File: src/rtl/mac_fetch_ctrl_if.sv
// Control/read bundle between mac_fetch_ctrl and the mac plus its ia/weight row memories.
// master = fetch controller, slave = mac/memory side.
interface mac_fetch_ctrl_if #(
  parameter int IA_ROW_MEM_ADDR     = 7,
  parameter int WEIGHT_ROW_MEM_ADDR = 8
);
  logic                           mac_start;
  logic                           mac_resetn;
  logic                           ia_need;
  logic                           weight_need;
  logic                           ia_rd_en;
  logic [IA_ROW_MEM_ADDR-1:0]     ia_rd_addr;
  logic                           wt_rd_en;
  logic [WEIGHT_ROW_MEM_ADDR-1:0] wt_rd_addr;
  logic                           row_done;

  modport master (
    input  ia_need, weight_need,
    output mac_start, mac_resetn, ia_rd_en, ia_rd_addr, wt_rd_en, wt_rd_addr, row_done
  );

  modport slave (
    output ia_need, weight_need,
    input  mac_start, mac_resetn, ia_rd_en, ia_rd_addr, wt_rd_en, wt_rd_addr, row_done
  );
endinterface

File: src/rtl/mac_fetch_ctrl.sv
// Sequences one mac through a tile of output rows: config check, shift-register prime,
// need-driven row-memory reads, drain and mac clear.
//   state   | meaning
//   S_IDLE  | waiting for start; config latched on start
//   S_CHECK | validate latched config; mac_start or cfg_err+done
//   S_PRIME | 3 lockstep reads (addr 0,1,2) to fill the mac shift registers
//   S_RUN   | reads follow ia_need/weight_need until OUT_ROWS rows are read
//   S_DRAIN | DRAIN_CYC idle cycles for the mac pipeline to empty
//   S_CLEAR | mac_resetn low for one cycle, done registered
module mac_fetch_ctrl #(
  parameter int IA_ROW_MEM_ADDR     = 7,
  parameter int WEIGHT_ROW_MEM_ADDR = 8,
  parameter int ROW_CNT_W           = 6,
  parameter int DRAIN_CYC           = 4
) (
  input  logic                 i_clk,
  input  logic                 i_reset,
  input  logic                 i_start,
  input  logic [2:0]           i_k,
  input  logic [5:0]           i_img_w,
  input  logic [7:0]           i_oc,
  input  logic [2:0]           i_stride,
  input  logic [ROW_CNT_W-1:0] i_out_rows,
  output logic                 o_busy,
  output logic                 o_done,
  output logic                 o_cfg_err,
  mac_fetch_ctrl_if.master     mac_if
);
  localparam int IAW   = IA_ROW_MEM_ADDR;
  localparam int WAW   = WEIGHT_ROW_MEM_ADDR;
  localparam int DRN_W = $clog2(DRAIN_CYC + 1);

  typedef enum logic [2:0] {S_IDLE, S_CHECK, S_PRIME, S_RUN, S_DRAIN, S_CLEAR} state_t;

  state_t               r_state, w_next;
  logic [2:0]           r_k, r_stride, r_k_idx;
  logic [5:0]           r_img_w;
  logic [7:0]           r_oc, r_oc_idx;
  logic [ROW_CNT_W-1:0] r_out_rows, r_row_cnt;
  logic [IAW-1:0]       r_ia_idx;
  logic [DRN_W-1:0]     r_drain_cnt;
  logic                 r_done, r_cfg_err;

  logic                 w_legal, w_row_wrap, w_last_row, w_oc_wrap, w_k_wrap;
  logic                 w_ia_rd, w_wt_rd, w_mac_start, w_clear;
  logic [WAW-1:0]       w_wt_run_addr, w_wt_addr;

  assign w_legal = (r_k >= 3'd1) && (r_k <= 3'd3) &&
                   (r_img_w >= 6'd4) && (r_img_w <= 6'd32) &&
                   (r_oc >= 8'd1) && (r_oc <= 8'd64) &&
                   ((r_stride == 3'd1) || (r_stride == 3'd2)) &&
                   (r_out_rows != '0);

  assign w_row_wrap    = (r_ia_idx == IAW'(r_img_w - 6'd1));
  assign w_last_row    = ((r_row_cnt + ROW_CNT_W'(1)) == r_out_rows);
  assign w_oc_wrap     = (r_oc_idx == (r_oc - 8'd1));
  assign w_k_wrap      = (r_k_idx == (r_k - 3'd1));
  // Product wraps modulo the weight address space.
  assign w_wt_run_addr = WAW'(r_oc_idx) * WAW'(r_k) + WAW'(r_k_idx);

  always_comb begin
    w_next      = r_state;
    w_mac_start = 1'b0;
    w_clear     = 1'b0;
    w_ia_rd     = 1'b0;
    w_wt_rd     = 1'b0;
    w_wt_addr   = w_wt_run_addr;
    case (r_state)
      S_IDLE:  if (i_start) w_next = S_CHECK;
      S_CHECK: begin
        if (w_legal) begin
          w_mac_start = 1'b1;
          w_next      = S_PRIME;
        end else begin
          w_next      = S_IDLE;
        end
      end
      S_PRIME: begin
        w_ia_rd   = 1'b1;
        w_wt_rd   = 1'b1;
        w_wt_addr = WAW'(r_ia_idx);
        if (r_ia_idx == IAW'(2)) w_next = S_RUN;
      end
      S_RUN: begin
        w_ia_rd = mac_if.ia_need;
        w_wt_rd = mac_if.weight_need;
        if (w_ia_rd && w_row_wrap && w_last_row) w_next = S_DRAIN;
      end
      S_DRAIN: if (r_drain_cnt == '0) w_next = S_CLEAR;
      S_CLEAR: begin
        w_clear = 1'b1;
        w_next  = S_IDLE;
      end
      default: w_next = S_IDLE;
    endcase
  end

  always_ff @(posedge i_clk) begin
    if (i_reset) begin
      r_state     <= S_IDLE;
      r_k         <= '0;
      r_stride    <= '0;
      r_img_w     <= '0;
      r_oc        <= '0;
      r_out_rows  <= '0;
      r_ia_idx    <= '0;
      r_oc_idx    <= '0;
      r_k_idx     <= '0;
      r_row_cnt   <= '0;
      r_drain_cnt <= '0;
      r_done      <= 1'b0;
      r_cfg_err   <= 1'b0;
    end else begin
      r_state <= w_next;
      r_done  <= 1'b0;
      case (r_state)
        S_IDLE: begin
          if (i_start) begin
            r_k        <= i_k;
            r_stride   <= i_stride;
            r_img_w    <= i_img_w;
            r_oc       <= i_oc;
            r_out_rows <= i_out_rows;
          end
        end
        S_CHECK: begin
          if (w_legal) begin
            r_cfg_err <= 1'b0;
            r_ia_idx  <= '0;
            r_oc_idx  <= '0;
            r_k_idx   <= '0;
            r_row_cnt <= '0;
          end else begin
            r_cfg_err <= 1'b1;
            r_done    <= 1'b1;
          end
        end
        S_PRIME: r_ia_idx <= r_ia_idx + IAW'(1);
        S_RUN: begin
          if (w_ia_rd) begin
            if (w_row_wrap) begin
              r_ia_idx  <= '0;
              r_row_cnt <= r_row_cnt + ROW_CNT_W'(1);
            end else begin
              r_ia_idx  <= r_ia_idx + IAW'(1);
            end
          end
          if (w_wt_rd) begin
            if (w_oc_wrap) begin
              r_oc_idx <= '0;
              r_k_idx  <= w_k_wrap ? 3'd0 : r_k_idx + 3'd1;
            end else begin
              r_oc_idx <= r_oc_idx + 8'd1;
            end
          end
          if (w_next == S_DRAIN) r_drain_cnt <= DRN_W'(DRAIN_CYC - 1);
        end
        S_DRAIN: r_drain_cnt <= r_drain_cnt - DRN_W'(1);
        S_CLEAR: r_done <= 1'b1;
        default: ;
      endcase
    end
  end

  assign o_busy            = (r_state != S_IDLE);
  assign o_done            = r_done;
  assign o_cfg_err         = r_cfg_err;
  assign mac_if.mac_start  = w_mac_start;
  assign mac_if.mac_resetn = ~(i_reset | w_clear);
  assign mac_if.ia_rd_en   = w_ia_rd;
  assign mac_if.ia_rd_addr = r_ia_idx;
  assign mac_if.wt_rd_en   = w_wt_rd;
  assign mac_if.wt_rd_addr = w_wt_addr;
  assign mac_if.row_done   = (r_state == S_RUN) && w_ia_rd && w_row_wrap;
endmodule

File: src/flat_wrapper.sv
// flat-port wrapper written by rule: the top's interface ports become plain ports
module mac_fetch_ctrl_flat 
#(
  parameter int IA_ROW_MEM_ADDR     = 7,
  parameter int WEIGHT_ROW_MEM_ADDR = 8,
  parameter int ROW_CNT_W           = 6,
  parameter int DRAIN_CYC           = 4
)
  (i_clk, i_reset, i_start, i_k, i_img_w, i_oc, i_stride, i_out_rows, o_busy, o_done, o_cfg_err, mac_if_ia_need, mac_if_weight_need, mac_if_mac_start, mac_if_mac_resetn, mac_if_ia_rd_en, mac_if_ia_rd_addr, mac_if_wt_rd_en, mac_if_wt_rd_addr, mac_if_row_done);
  mac_fetch_ctrl_if #(.IA_ROW_MEM_ADDR(IA_ROW_MEM_ADDR), .WEIGHT_ROW_MEM_ADDR(WEIGHT_ROW_MEM_ADDR)) mac_if_i ();
  input  logic i_clk;
  input  logic i_reset;
  input  logic i_start;
  input  logic [2:0] i_k;
  input  logic [5:0] i_img_w;
  input  logic [7:0] i_oc;
  input  logic [2:0] i_stride;
  input  logic [ROW_CNT_W-1:0] i_out_rows;
  output logic o_busy;
  output logic o_done;
  output logic o_cfg_err;
  input wire logic [$bits(mac_if_i.ia_need)-1:0] mac_if_ia_need;
  input wire logic [$bits(mac_if_i.weight_need)-1:0] mac_if_weight_need;
  output wire logic [$bits(mac_if_i.mac_start)-1:0] mac_if_mac_start;
  output wire logic [$bits(mac_if_i.mac_resetn)-1:0] mac_if_mac_resetn;
  output wire logic [$bits(mac_if_i.ia_rd_en)-1:0] mac_if_ia_rd_en;
  output wire logic [$bits(mac_if_i.ia_rd_addr)-1:0] mac_if_ia_rd_addr;
  output wire logic [$bits(mac_if_i.wt_rd_en)-1:0] mac_if_wt_rd_en;
  output wire logic [$bits(mac_if_i.wt_rd_addr)-1:0] mac_if_wt_rd_addr;
  output wire logic [$bits(mac_if_i.row_done)-1:0] mac_if_row_done;
  assign mac_if_i.ia_need = mac_if_ia_need;
  assign mac_if_i.weight_need = mac_if_weight_need;
  assign mac_if_mac_start = mac_if_i.mac_start;
  assign mac_if_mac_resetn = mac_if_i.mac_resetn;
  assign mac_if_ia_rd_en = mac_if_i.ia_rd_en;
  assign mac_if_ia_rd_addr = mac_if_i.ia_rd_addr;
  assign mac_if_wt_rd_en = mac_if_i.wt_rd_en;
  assign mac_if_wt_rd_addr = mac_if_i.wt_rd_addr;
  assign mac_if_row_done = mac_if_i.row_done;
  mac_fetch_ctrl #(.IA_ROW_MEM_ADDR(IA_ROW_MEM_ADDR), .WEIGHT_ROW_MEM_ADDR(WEIGHT_ROW_MEM_ADDR), .ROW_CNT_W(ROW_CNT_W), .DRAIN_CYC(DRAIN_CYC)) u_core (.i_clk(i_clk), .i_reset(i_reset), .i_start(i_start), .i_k(i_k), .i_img_w(i_img_w), .i_oc(i_oc), .i_stride(i_stride), .i_out_rows(i_out_rows), .o_busy(o_busy), .o_done(o_done), .o_cfg_err(o_cfg_err), .mac_if(mac_if_i));
endmodule
File: config.mk
export PLATFORM = asap7
export DESIGN_NAME = mac_fetch_ctrl_flat
export DESIGN_NICKNAME = d
export VERILOG_FILES = /design/src/rtl/mac_fetch_ctrl_if.sv /design/src/rtl/mac_fetch_ctrl.sv /design/src/flat_wrapper.sv
export SDC_FILE = /design/constraint.sdc
export NUM_CORES = 1
export LEC_CHECK = 0
export BUFFER_PORTS_ARGS = -buffer_cell BUFx2_ASAP7_75t_R
export CORE_MARGIN = 0.5
export CORE_UTILIZATION = 50
export CORNER = BC
export CTS_CLUSTER_DIAMETER = 15
export DETAILED_ROUTE_END_ITERATION = 8
export PLACE_DENSITY = 0.72
export SETUP_SLACK_MARGIN = 15.0
export SYNTH_ARGS = -nofsm -noshare
export SYNTH_HDL_FRONTEND = slang
export SYNTH_SLANG_ARGS = --single-unit
File: constraint.sdc
# times in ps, capacitances in fF
create_clock -name i_clk -period 370 [get_ports i_clk]
set_input_delay 37 -clock i_clk [delete_from_list [all_inputs] [get_ports i_clk]]
set_output_delay 37 -clock i_clk [all_outputs]
set_load 2 [all_outputs]
==> metrics.md, run 1 <==
| Metric | Value |
|---|---|
| Critical Path Fanout Max | `3` |
| Tightest Hold Check Type | `in -> reg` |
| Worst IR Drop VDD | `2.445 mV` |
| Post-DP HPWL | `roughly 830 um` |
| Total gr overflow | `0` |
| Count of final setup violators | `4` |
| Largest family of logic cells by synthesized area | `simple AND/OR/NAND/NOR gates` |
| CTS tree | `done` |
| Placed Instance Area | `65.03 sq um` |
| Vias in the first global route | `4024` |
| Die Area | `about 140 sq um` |
| Port buffer count | `53` |
| Setup crit end kind | `primary output` |
| Cell area power density | `8211 nW/um^2` |
| # fillers | `602` |
| Ant. Diodes | `0` |
| Chip Width | `11.92 um` |
| Largest net degree at the start of global routing | `a little over 40` |
| DR vias | `4230` |
| Final hold vios | `0` |
| Initial Utilization | `0.5086` |
| Max clock buf depth | `2` |
| Largest area contributor in the netlist | `DFFHQNx1` |
| # placed instances | `588` |
| Ys async rst share | `0` |
| CP required | `333 ps` |
| RSZ-0062 raised after global routing | `yes` |
| Mapped Cells | `470` |
| Post-Layout Cell Count | `611` |
| Nets | `564` |
| Routed WL per cell | `1.764 um` |
| Post-synthesis simple-gate area fraction | `0.2900` |
| Startpoint types | `register` |
| Synth area leaders | `DFFHQNx1 (28%), XNOR2x2 (10%), NAND2x1 (6.9%), OA211x2 (5.9%), XOR2x2 (5.1%)` |
| Area Overhead vs Synth | `13.25%` |
| Worst Setup Path Type | `reg -> out` |
| # DRC | `0` |
| Worst skew pair latency | `46 ps` |
| Post-placement setup slack | `15.12 ps` |
| Worst EP arrival | `351 ps` |
| Final Routed Wirelength | `approximately 1100 um` |
| Fin crit period | `388.2 ps` |
| Max-slew violations | `0` |
| Syn Nets | `507` |
| Register area share after synthesis | `0.2837` |
| CTS Sinks | `58` |
| Clock slew at reported path FFs | `15 ps` |
| Worst Tran Pin Value | `170.1 ps` |
| Synth Flop Type | `DFFHQNx1` |
| Count of cell types in the netlist | `35` |
| XOR/XNOR Fraction of Synth Area | `0.1533` |
| Total GRT Usage | `0.09925` |
| Syn Area/Cell | `0.1268 sq um` |
| Initial drt markers | `between 100 and 150` |
| Htree depth | `3` |
| Post-synthesis adder-cell area fraction | `0.02935` |
| Setup Skew | `between 3 and 4 ps` |
| Post-synth top area share | `0.2837` |
| TritonCTS Buffers | `9` |
| Max-cap viol count | `0` |
| Leak | `46.96 nW` |
| #FFs+latches synth | `58` |
| Post-route cell area | `67.52 sq um` |
| First-pass GRT wire length | `1806 um` |
| Final period util | `1.049` |
| Num rows | `40` |
| Synthesized area | `around 60 sq um` |
| Complex-gate fraction of the synthesized area | `0.1864` |
| Core footprint | `117.2 sq um` |
| Layout cell share with drive strength beyond 1 | `0.4444` |
| Die H | `11.92 um` |
| Fin worst setup slack | `-18.25 ps` |
| Io pins | `54` |
| Max Fclk | `between 2000 and 3000 MHz` |
| Clk Tree Root Cell | `BUFx4` |
| GPL Wtd Cong | `0.5437` |
| YS warnings | `1` |
| Routed Antenna Nets | `0` |
| Via/cell ratio | `6.923` |
| Max-slew headroom | `0.4684` |
| Pwr Total | `0.0005544 W` |
| Drt pass-1 iters | `3` |
| Failing checks | `setup timing` |
| Outcome | `finished with violations` |
[report_power, final]
group,internal [W],total (W),switching (W)
sequential,0.000248,0.000261,0.0000133
combinational,0.0000556,0.0000982,0.0000426
clock,0.000109,0.000195,0.0000863
total,0.000412,0.000554,0.000142
[placed cells by master (no fill, tap or decap), types with 2 or more instances in the layout]
cell type,instances
DFFHQNx1,58
BUFx2,50
NAND2x1,47
XNOR2x2,38
INVx1,34
OA211x2,30
AO21x1,29
AND3x1,26
AND2x2,23
BUFx3,23
NOR2x1,19
XOR2x2,19
OR2x2,17
OR3x1,17
AND4x1,15
OA21x2,12
OAI21x1,10
OR4x1,9
BUFx4,9
AOI21x1,6
FAx1,6
MAJx2,4
NOR3x1,4
NOR2x2,2
NAND3x1,2
AO22x1,2
AO32x1,2
AOI22x1,2
OR5x1,2
OAI22x1,2
BUFx12,2
[synth_stat cells (9+ instances only)]
library cell	n
OR4x1	9
OR2x2	17
XOR2x2	19
OA211x2	30
AO21x1	29
XNOR2x2	38
DFFHQNx1	58
AND3x1	26
INVx1	34
OA21x2	12
AND4x1	15
OR3x1	17
AND2x2	23
NAND2x1	47
BUFx2	24
OAI21x1	10
NOR2x1	21
[worst max-delay path: stages, from the launching register on]
cell and delay [ps]:
DFFHQNx1 45, NOR2x2 12, XNOR2x2 22, XNOR2x2 26, FAx1 36, INVx1 15, FAx1 17, BUFx3 20
FAx1 21, MAJx2 23, MAJx2 17, XNOR2x2 24, AO21x1 14, BUFx3 14
[stage by stage]
stage	setup TNS (ps)	hold WS, ps	util
after detailed placement	0	47.32	0.5547
after floorplan	0	45.91	-
after CTS	-74.46	5.769	0.5745
after global placement	0	46.79	0.5547
after global routing	-127.2	4.969	0.5760
final	-60.33	7.011	0.5760
[cell families after synthesis]
kind of cell             count (synthesis)
AND/OR/NAND/NOR                        185
AO/OA/AOI/OAI                          100
buffers and inverters                   60
flip-flops                              58
XOR/XNOR                                57
adder cells (fa/ha/maj)                 10
[cell type report]
| class | instances | area [sq um] | area share |
|---|---|---|---|
| clock buffer | 14 | 1.648 | 0.02440 |
| clock inverter | 1 | 0.07290 | 0.001080 |
| inverter | 34 | 1.487 | 0.02203 |
| multi-input combinational | 352 | 39.41 | 0.5837 |
| sequential | 58 | 16.91 | 0.2505 |
| tap | 80 | 2.333 | 0.03455 |
| timing repair buffer | 72 | 5.657 | 0.08378 |
[flip-flops by register name (all words and copies together) (netlist names)]
register / flops
u_core.r_img_w: 6
u_core.r_row_cnt: 6
u_core.o_cfg_err: 1
u_core.r_oc: 8
u_core.r_drain_cnt: 3
u_core.r_oc_idx: 8
u_core.o_done: 1
u_core.mac_if.ia_rd_addr: 7
u_core.r_k: 3
u_core.r_k_idx: 3
u_core.r_stride: 3
u_core.r_out_rows: 6
u_core.r_state: 3
[worst paths after layout]
path / slack (ps) / cells past startpoint / startpoint / end
setup / recovery: -18 / 13 / u_core.r_k[2] / mac_if_wt_rd_addr[6]
hold / removal: 7 / 2 / i_reset / u_core.r_row_cnt[5]
hold reg to reg: 47 / 2 / u_core.o_cfg_err / u_core.o_cfg_err
setup reg to reg: 65 / 8 / u_core.r_oc[2] / u_core.r_oc_idx[7]
[metal layers]
| metal | global-route usage | wire [um] | vias to the layer above |
|---|---|---|---|
| M2 | 0.2277 | 439 | 2299 |
| M3 | 0.1973 | 543 | 184 |
| M4 | 0.03071 | 75 | 34 |
| M5 | 0.02868 | 20 | 0 |
| M1 | - | - | 1713 |
| M7 | 0 | 0 | - |
| M6 | 0 | 0 | 0 |
[what timing repair did]
item / in CTS / in global routing
setup endpoints to repair: 5 / 5
setup buffers: 6 / 2
resized for setup: 5 / 0
pin swaps: 15 / 12
hold buffers: 0 / 0
Note: power is estimated with default switching activity, not from simulation.
==> inputs of run 2 (changes only) <==
CELL_PAD_IN_SITES_DETAIL_PLACEMENT = 0   (was unset)
CELL_PAD_IN_SITES_GLOBAL_PLACEMENT = 1   (was unset)
CORE_UTILIZATION = 47   (was 50)
PLACE_DENSITY = unset   (was 0.72)
PLACE_DENSITY_LB_ADDON = 0.1   (was unset)
SLEW_MARGIN = 20   (was unset)
==> run 2 against run 1 <==
Compared with the run above:
- the flow still finishes with violations (setup timing)
- clock power is 11% higher
- power increased by 3.8%
- maximum frequency barely moved
- die area increased by 5.8%
- non-clock buffer count fell by 4
- highest routed layer unchanged
==> metrics.md, run 2 (synthesis gave the netlist of run 1 again) <==
| Metric | Value |
|---|---|
| Outcome | `finished with violations` |
| Failing checks | `setup timing` |
| Worst Setup Path Type | `reg -> out` |
| Total gr overflow | `0` |
| CTS tree | `done` |
| Routed WL per cell | `1.828 um` |
| Max-slew headroom | `0.6424` |
| M4 WL post-DR | `between 70 and 80 um` |
| Startpoint types | `register` |
| Final hold vios | `0` |
| Post-DP HPWL | `856.8 um` |
| GPL Wtd Cong | `0.5512` |
| Largest net degree at the start of global routing | `43` |
| Post-route cell area | `67.37 sq um` |
| Final period util | `1.049` |
| Cts hold-fix bufs | `0` |
| Worst r2r dst | `u_core.r_oc_idx[7]` |
| Die Area | `~150 sq um` |
| Commonest non-fill, non-tap cell in the layout | `DFFHQNx1` |
| Layout cell share with drive strength beyond 1 | `0.4402` |
| Io pins | `54` |
| Clk Tree Root Cell | `BUFx4` |
| TritonCTS Buffers | `9` |
| Vias in the first global route | `between 3k and 4k` |
| Setup Skew | `2.869 ps` |
| Reg2Reg Setup Slack | `65 ps` |
| Tightest Hold Check Type | `in -> reg` |
| Most frequent cells in the layout | `DFFHQNx1 (58), BUFx2 (49), NAND2x1 (47)` |
| Worst Tran Pin Value | `114.4 ps` |
| Worst Setup EP | `mac_if_wt_rd_addr[4]` |
| DR vias | `4155` |
| RSZ-0062 raised after global routing | `yes` |
| First-pass GRT wire length | `1800 um` |
| Core footprint | `123.7 sq um` |
| M3 wire length | `538 um` |
| Initial Utilization | `0.4818` |
| Via/cell ratio | `6.823` |
| Reg2Reg Depth | `8` |
| Clock slew at reported path FFs | `15 ps` |
| Critical Path Fanout Max | `3` |
| R2r startpoint | `u_core.r_oc[2]` |
| Ant. Diodes | `0` |
| Num rows | `slightly above 40` |
| Count of final setup violators | `4` |
| Worst skew pair latency | `46 ps` |
| CP required | `approximately 330 ps` |
| # DRC | `0` |
| DRT M2 WL | `477 um` |
| CTS Sinks | `58` |
| # fillers | `~680` |
| Cell area power density | `8539 nW/um^2` |
| Pwr Total | `0.0005753 W` |
| Leak | `46.49 nW` |
| Routed Antenna Nets | `0` |
| Fin crit period | `just under 400 ps` |
| Placed Instance Area | `65.11 sq um` |
| Worst IR Drop VDD | `approximately 3.3 mV` |
| Max clock buf depth | `2` |
| Footprint of the multi-input gates | `roughly 39 sq um` |
| Max-slew violations | `0` |
| Setup TNS | `-67.81 ps` |
| Die H | `roughly 12 um` |
| Reg area | `16.91 sq um` |
| Max Fclk | `2576 MHz` |
| Max-cap viol count | `0` |
| Fin worst setup slack | `-18.21 ps` |
| Setup crit end kind | `primary output` |
| Initial drt markers | `31` |
| Chip Width | `12.26 um` |
| Port buffer count | `53` |
| Worst EP arrival | `351 ps` |
| Drt pass-1 iters | `4` |
| Final Routed Wirelength | `1113 um` |
| CP Launch Point | `u_core.r_k[0]` |
| Total GRT Usage | `0.09403` |
| Htree depth | `3` |
| Area Overhead vs Synth | `13.01%` |
| Nets | `560` |
run 2: per-stage QoR:
step | setup slack (ps) | utilization | instances | hold slack [ps]
2_1_floorplan | 15.35 | - | 470 | 45.91
3_3_place_gp | 17.85 | 0.5262 | 591 | 46.39
3_5_place_dp | 16.02 | 0.5262 | 591 | 46.29
4_1_cts | -22.94 | 0.5445 | 609 | 5.838
5_1_grt | -34.53 | 0.5445 | 609 | 5.182
6_report | -18.21 | 0.5445 | 609 | 6.636
run 2: worst max-delay path, stage by stage (launching register included):
cell      delay (ps)
DFFHQNx1          45
NOR2x2            13
XNOR2x2           22
XNOR2x2           26
FAx1              36
INVx1             13
FAx1              17
BUFx3             20
FAx1              23
XNOR2x2           27
XNOR2x2           25
NAND2x1            7
OA21x2            17
BUFx3             13
run 2: timing repair:
item / 4_1_cts / 5_1_grt
pin swaps: 15 / 2
cloned: 0 / 0
setup buffers: 3 / 0
setup endpoints to repair: 5 / 5
gates resized for setup: 5 / 0
run 2: report_power, final:
group / switching [W] / internal [W] / total (W) / leakage [nW]
clock: 0.0000878 / 0.000128 / 0.000216 / 1.59
combinational: 0.0000426 / 0.0000554 / 0.0000980 / 35.5
sequential: 0.0000131 / 0.000248 / 0.000261 / 9.45
run 2: worst min-delay path by stage:
stage / endpoint / from / slack, ps / depth (start not counted)
2_1_floorplan: u_core.r_k_idx[2] / u_core.r_k_idx[2] / 46 / 1
3_3_place_gp: u_core.o_cfg_err / u_core.o_cfg_err / 46 / 2
3_5_place_dp: u_core.o_cfg_err / u_core.o_cfg_err / 46 / 2
4_1_cts: u_core.r_row_cnt[2] / i_reset / 6 / 2
5_1_grt: u_core.r_row_cnt[4] / i_reset / 5 / 2
6_report: u_core.r_row_cnt[4] / i_reset / 7 / 2
run 2: cell type report:
cell class                 count  share of cell area
multi-input combinational    352              0.5849
clock buffer                  15             0.02857
tap                           82             0.03549
inverter                      34             0.02207
sequential                    58              0.2510
timing repair buffer          68             0.07791
run 2: routing by layer:
layer	global-route usage	up-vias	part of all wire
M1	-	1705	-
M2	0.2237	2248	0.43
M3	0.1814	169	0.48
M4	0.02997	33	0.066
M5	0.02596	0	0.020
M6	0	0	0
M7	0	-	0
==> inputs of run 3 (changes only) <==
CELL_PAD_IN_SITES_DETAIL_PLACEMENT = 1   (was 0)
CELL_PAD_IN_SITES_GLOBAL_PLACEMENT = 2   (was 1)
CORE_UTILIZATION = 39   (was 47)
==> run 3 against run 2 <==
Compared with the run above:
- the flow still finishes with violations (setup timing)
- wire length up 10%
- count of clock-buffer cells in the layout is 1 lower
- final area is 1.7% higher
- clock power grew 25%
- register-to-register slack about the same
==> metrics.md, run 3 (synthesis gave the netlist of run 1 again) <==
| Metric | Value |
|---|---|
| Outcome | `finished with violations` |
| Failing checks | `setup timing` |
| Max-cap viol count | `0` |
| Final period util | `1.055` |
| M3 usage | `0.1719` |
| Worst Tran Pin Value | `~94 ps` |
| DR vias | `between 4k and 5k` |
| Post-route cell area | `roughly 70 sq um` |
| Critical path cell sequence | `NOR2x2 > XNOR2x2 > XNOR2x2 > FAx1 > INVx1 > FAx1 > AND2x2 > AND3x1 > AOI211x1 > BUFx3 > AOI22x1 > OR4x1 > AND3x1 > BUFx3` |
| Ant. Diodes | `0` |
| Worst skew pair latency | `48 ps` |
| Io pins | `54` |
| Reg2Reg Depth | `8` |
| CP required | `roughly 330 ps` |
| Initial drt markers | `80` |
| Worst r2r dst | `u_core.r_oc_idx[7]` |
| Cell area power density | `9160 nW/um^2` |
| GPL Wtd Cong | `0.5477` |
| Setup Skew | `3.473 ps` |
| Setup crit end kind | `primary output` |
| Global routing usage on M2 | `0.2004` |
| Fin crit period | `~390 ps` |
| Chip Width | `roughly 13 um` |
| Cell family with most CP delay | `simple AND/OR/NAND/NOR gates` |
| Core Util, Final | `0.4582` |
| # DRC | `0` |
| Routed Antenna Nets | `0` |
| Routed WL per cell | `1.977 um` |
| CTS tree | `done` |
| Via/cell ratio | `6.702` |
| Hold Path Stages | `2` |
| Leak | `roughly 48 nW` |
| Final Routed Wirelength | `1228 um` |
| First-pass GRT wire length | `~2000 um` |
| Largest net degree at the start of global routing | `37` |
| Die H | `between 10 and 15 um` |
| Vias in the first global route | `4209` |
| Max-slew violations | `0` |
| Die Area | `178.6 sq um` |
| Core footprint | `around 150 sq um` |
| Worst IR Drop VDD | `2.417 mV` |
| Hold Path Origin | `i_reset` |
| Layout cell share with drive strength beyond 1 | `0.4444` |
| TritonCTS Buffers | `9` |
| Reg2Reg Setup Slack | `66 ps` |
| Cts hold-fix bufs | `0` |
| Top Usage Layer GRT | `M2` |
| Startpoint types | `register` |
| GR Util M4 | `0.02422` |
| Max clock buf depth | `2` |
| WHS | `between 6 and 7 ps` |
| CP max stage cell | `DFFHQNx1` |
| Clk Tree Root Cell | `BUFx4` |
| Placed Instance Area | `around 65 sq um` |
| Hold EP | `u_core.r_row_cnt[4]` |
| Crit path buf inv count | `3` |
| Num rows | `45` |
| Worst Setup Path Type | `reg -> out` |
| Max-slew headroom | `0.7070` |
| Count of final setup violators | `4` |
| Total gr overflow | `0` |
| Critical Path Fanout Max | `5` |
| Post-DP HPWL | `974.5 um` |
| Max Fclk | `~2600 MHz` |
| Fin worst setup slack | `-20.37 ps` |
| Drt pass-1 iters | `4` |
| Total GRT Usage | `0.08784` |
| RSZ-0062 raised after global routing | `yes` |
| Worst EP arrival | `between 300 and 400 ps` |
| Most frequent cells in the layout | `DFFHQNx1 (58), BUFx2 (48), NAND2x1 (47)` |
| Port buffer count | `53` |
| Htree depth | `3` |
| Commonest non-fill, non-tap cell in the layout | `DFFHQNx1` |
| CTS Sinks | `58` |
| R2r startpoint | `u_core.r_oc[2]` |
| Nets | `564` |
| Clock slew at reported path FFs | `16 ps` |
| Initial Utilization | `0.3985` |
| Final hold vios | `0` |
| Largest stage delay, worst path | `45 ps` |
| Area Overhead vs Synth | `14.97%` |
| Tightest Hold Check Type | `in -> reg` |
run 3: cell types whose count changed in the layout (fill, tap and decap cells not counted), sizes merged:
cell,change
BUF,+3
INV,+1
run 3: final cells by class:
class                      count  area [sq um]
clock buffer                  14         2.377
tap                           90         2.624
fill                        1004         81.05
timing repair buffer          72         5.657
inverter                      34         1.487
sequential                    58         16.91
multi-input combinational    352         39.41
clock inverter                 1       0.07290
run 3: layer usage:
metal,part of all wire,routed length (um)
M2,0.45,549
M3,0.48,591
M4,0.043,53
M5,0.028,34
M6,0,0
M7,0,0
run 3: per-stage QoR:
| step | setup slack [ps] | setup TNS (ps) | total power (W) | cells |
|---|---|---|---|---|
| finish | -20.37 | -74.99 | 0.0006278 | 621 |
| global placement | 17.24 | 0 | 0.0003671 | 599 |
| detailed placement | 11.54 | 0 | 0.0003676 | 599 |
| global route | -34.85 | -135.5 | 0.0006426 | 621 |
| floorplan | 15.35 | 0 | 0.0003516 | 470 |
| CTS | -26.71 | -100.2 | 0.0006304 | 617 |
run 3: worst reg2reg max path, stage by stage (launching register included):
cell      delay [ps]
DFFHQNx1          48
AND4x1            38
AND3x1            22
XNOR2x2           31
OA33x2            35
OR5x1             49
OR4x1             34
XOR2x2            27
AND2x4            13
run 3: how the worst max path moves through the flow:
stage	start	to	slack, ps	depth (start not counted)
after global placement	u_core.r_k[2]	mac_if_wt_rd_addr[6]	17	13
after global routing	u_core.r_oc_idx[2]	mac_if_wt_rd_addr[7]	-35	14
after detailed placement	u_core.r_k[2]	mac_if_wt_rd_addr[6]	12	13
after CTS	u_core.r_oc_idx[0]	mac_if_wt_rd_addr[4]	-27	13
after floorplan	u_core.r_oc_idx[2]	mac_if_wt_rd_addr[5]	15	13
final	u_core.r_oc_idx[0]	mac_if_wt_rd_addr[7]	-20	14
run 3: report_power, final:
part / leakage [nW] / switching [W] / internal (W)
sequential: 9.45 / 0.0000131 / 0.000248
combinational: 36.1 / 0.0000428 / 0.0000552
clock: 2.19 / 0.0000954 / 0.000173
total: 47.7 / 0.000151 / 0.000476
run 3: timing repair:
action	CTS	global route
endpoints found under the setup margin	5	5
resized for setup	5	0
cloned	0	0
pin swaps	15	11
setup buffers	3	4
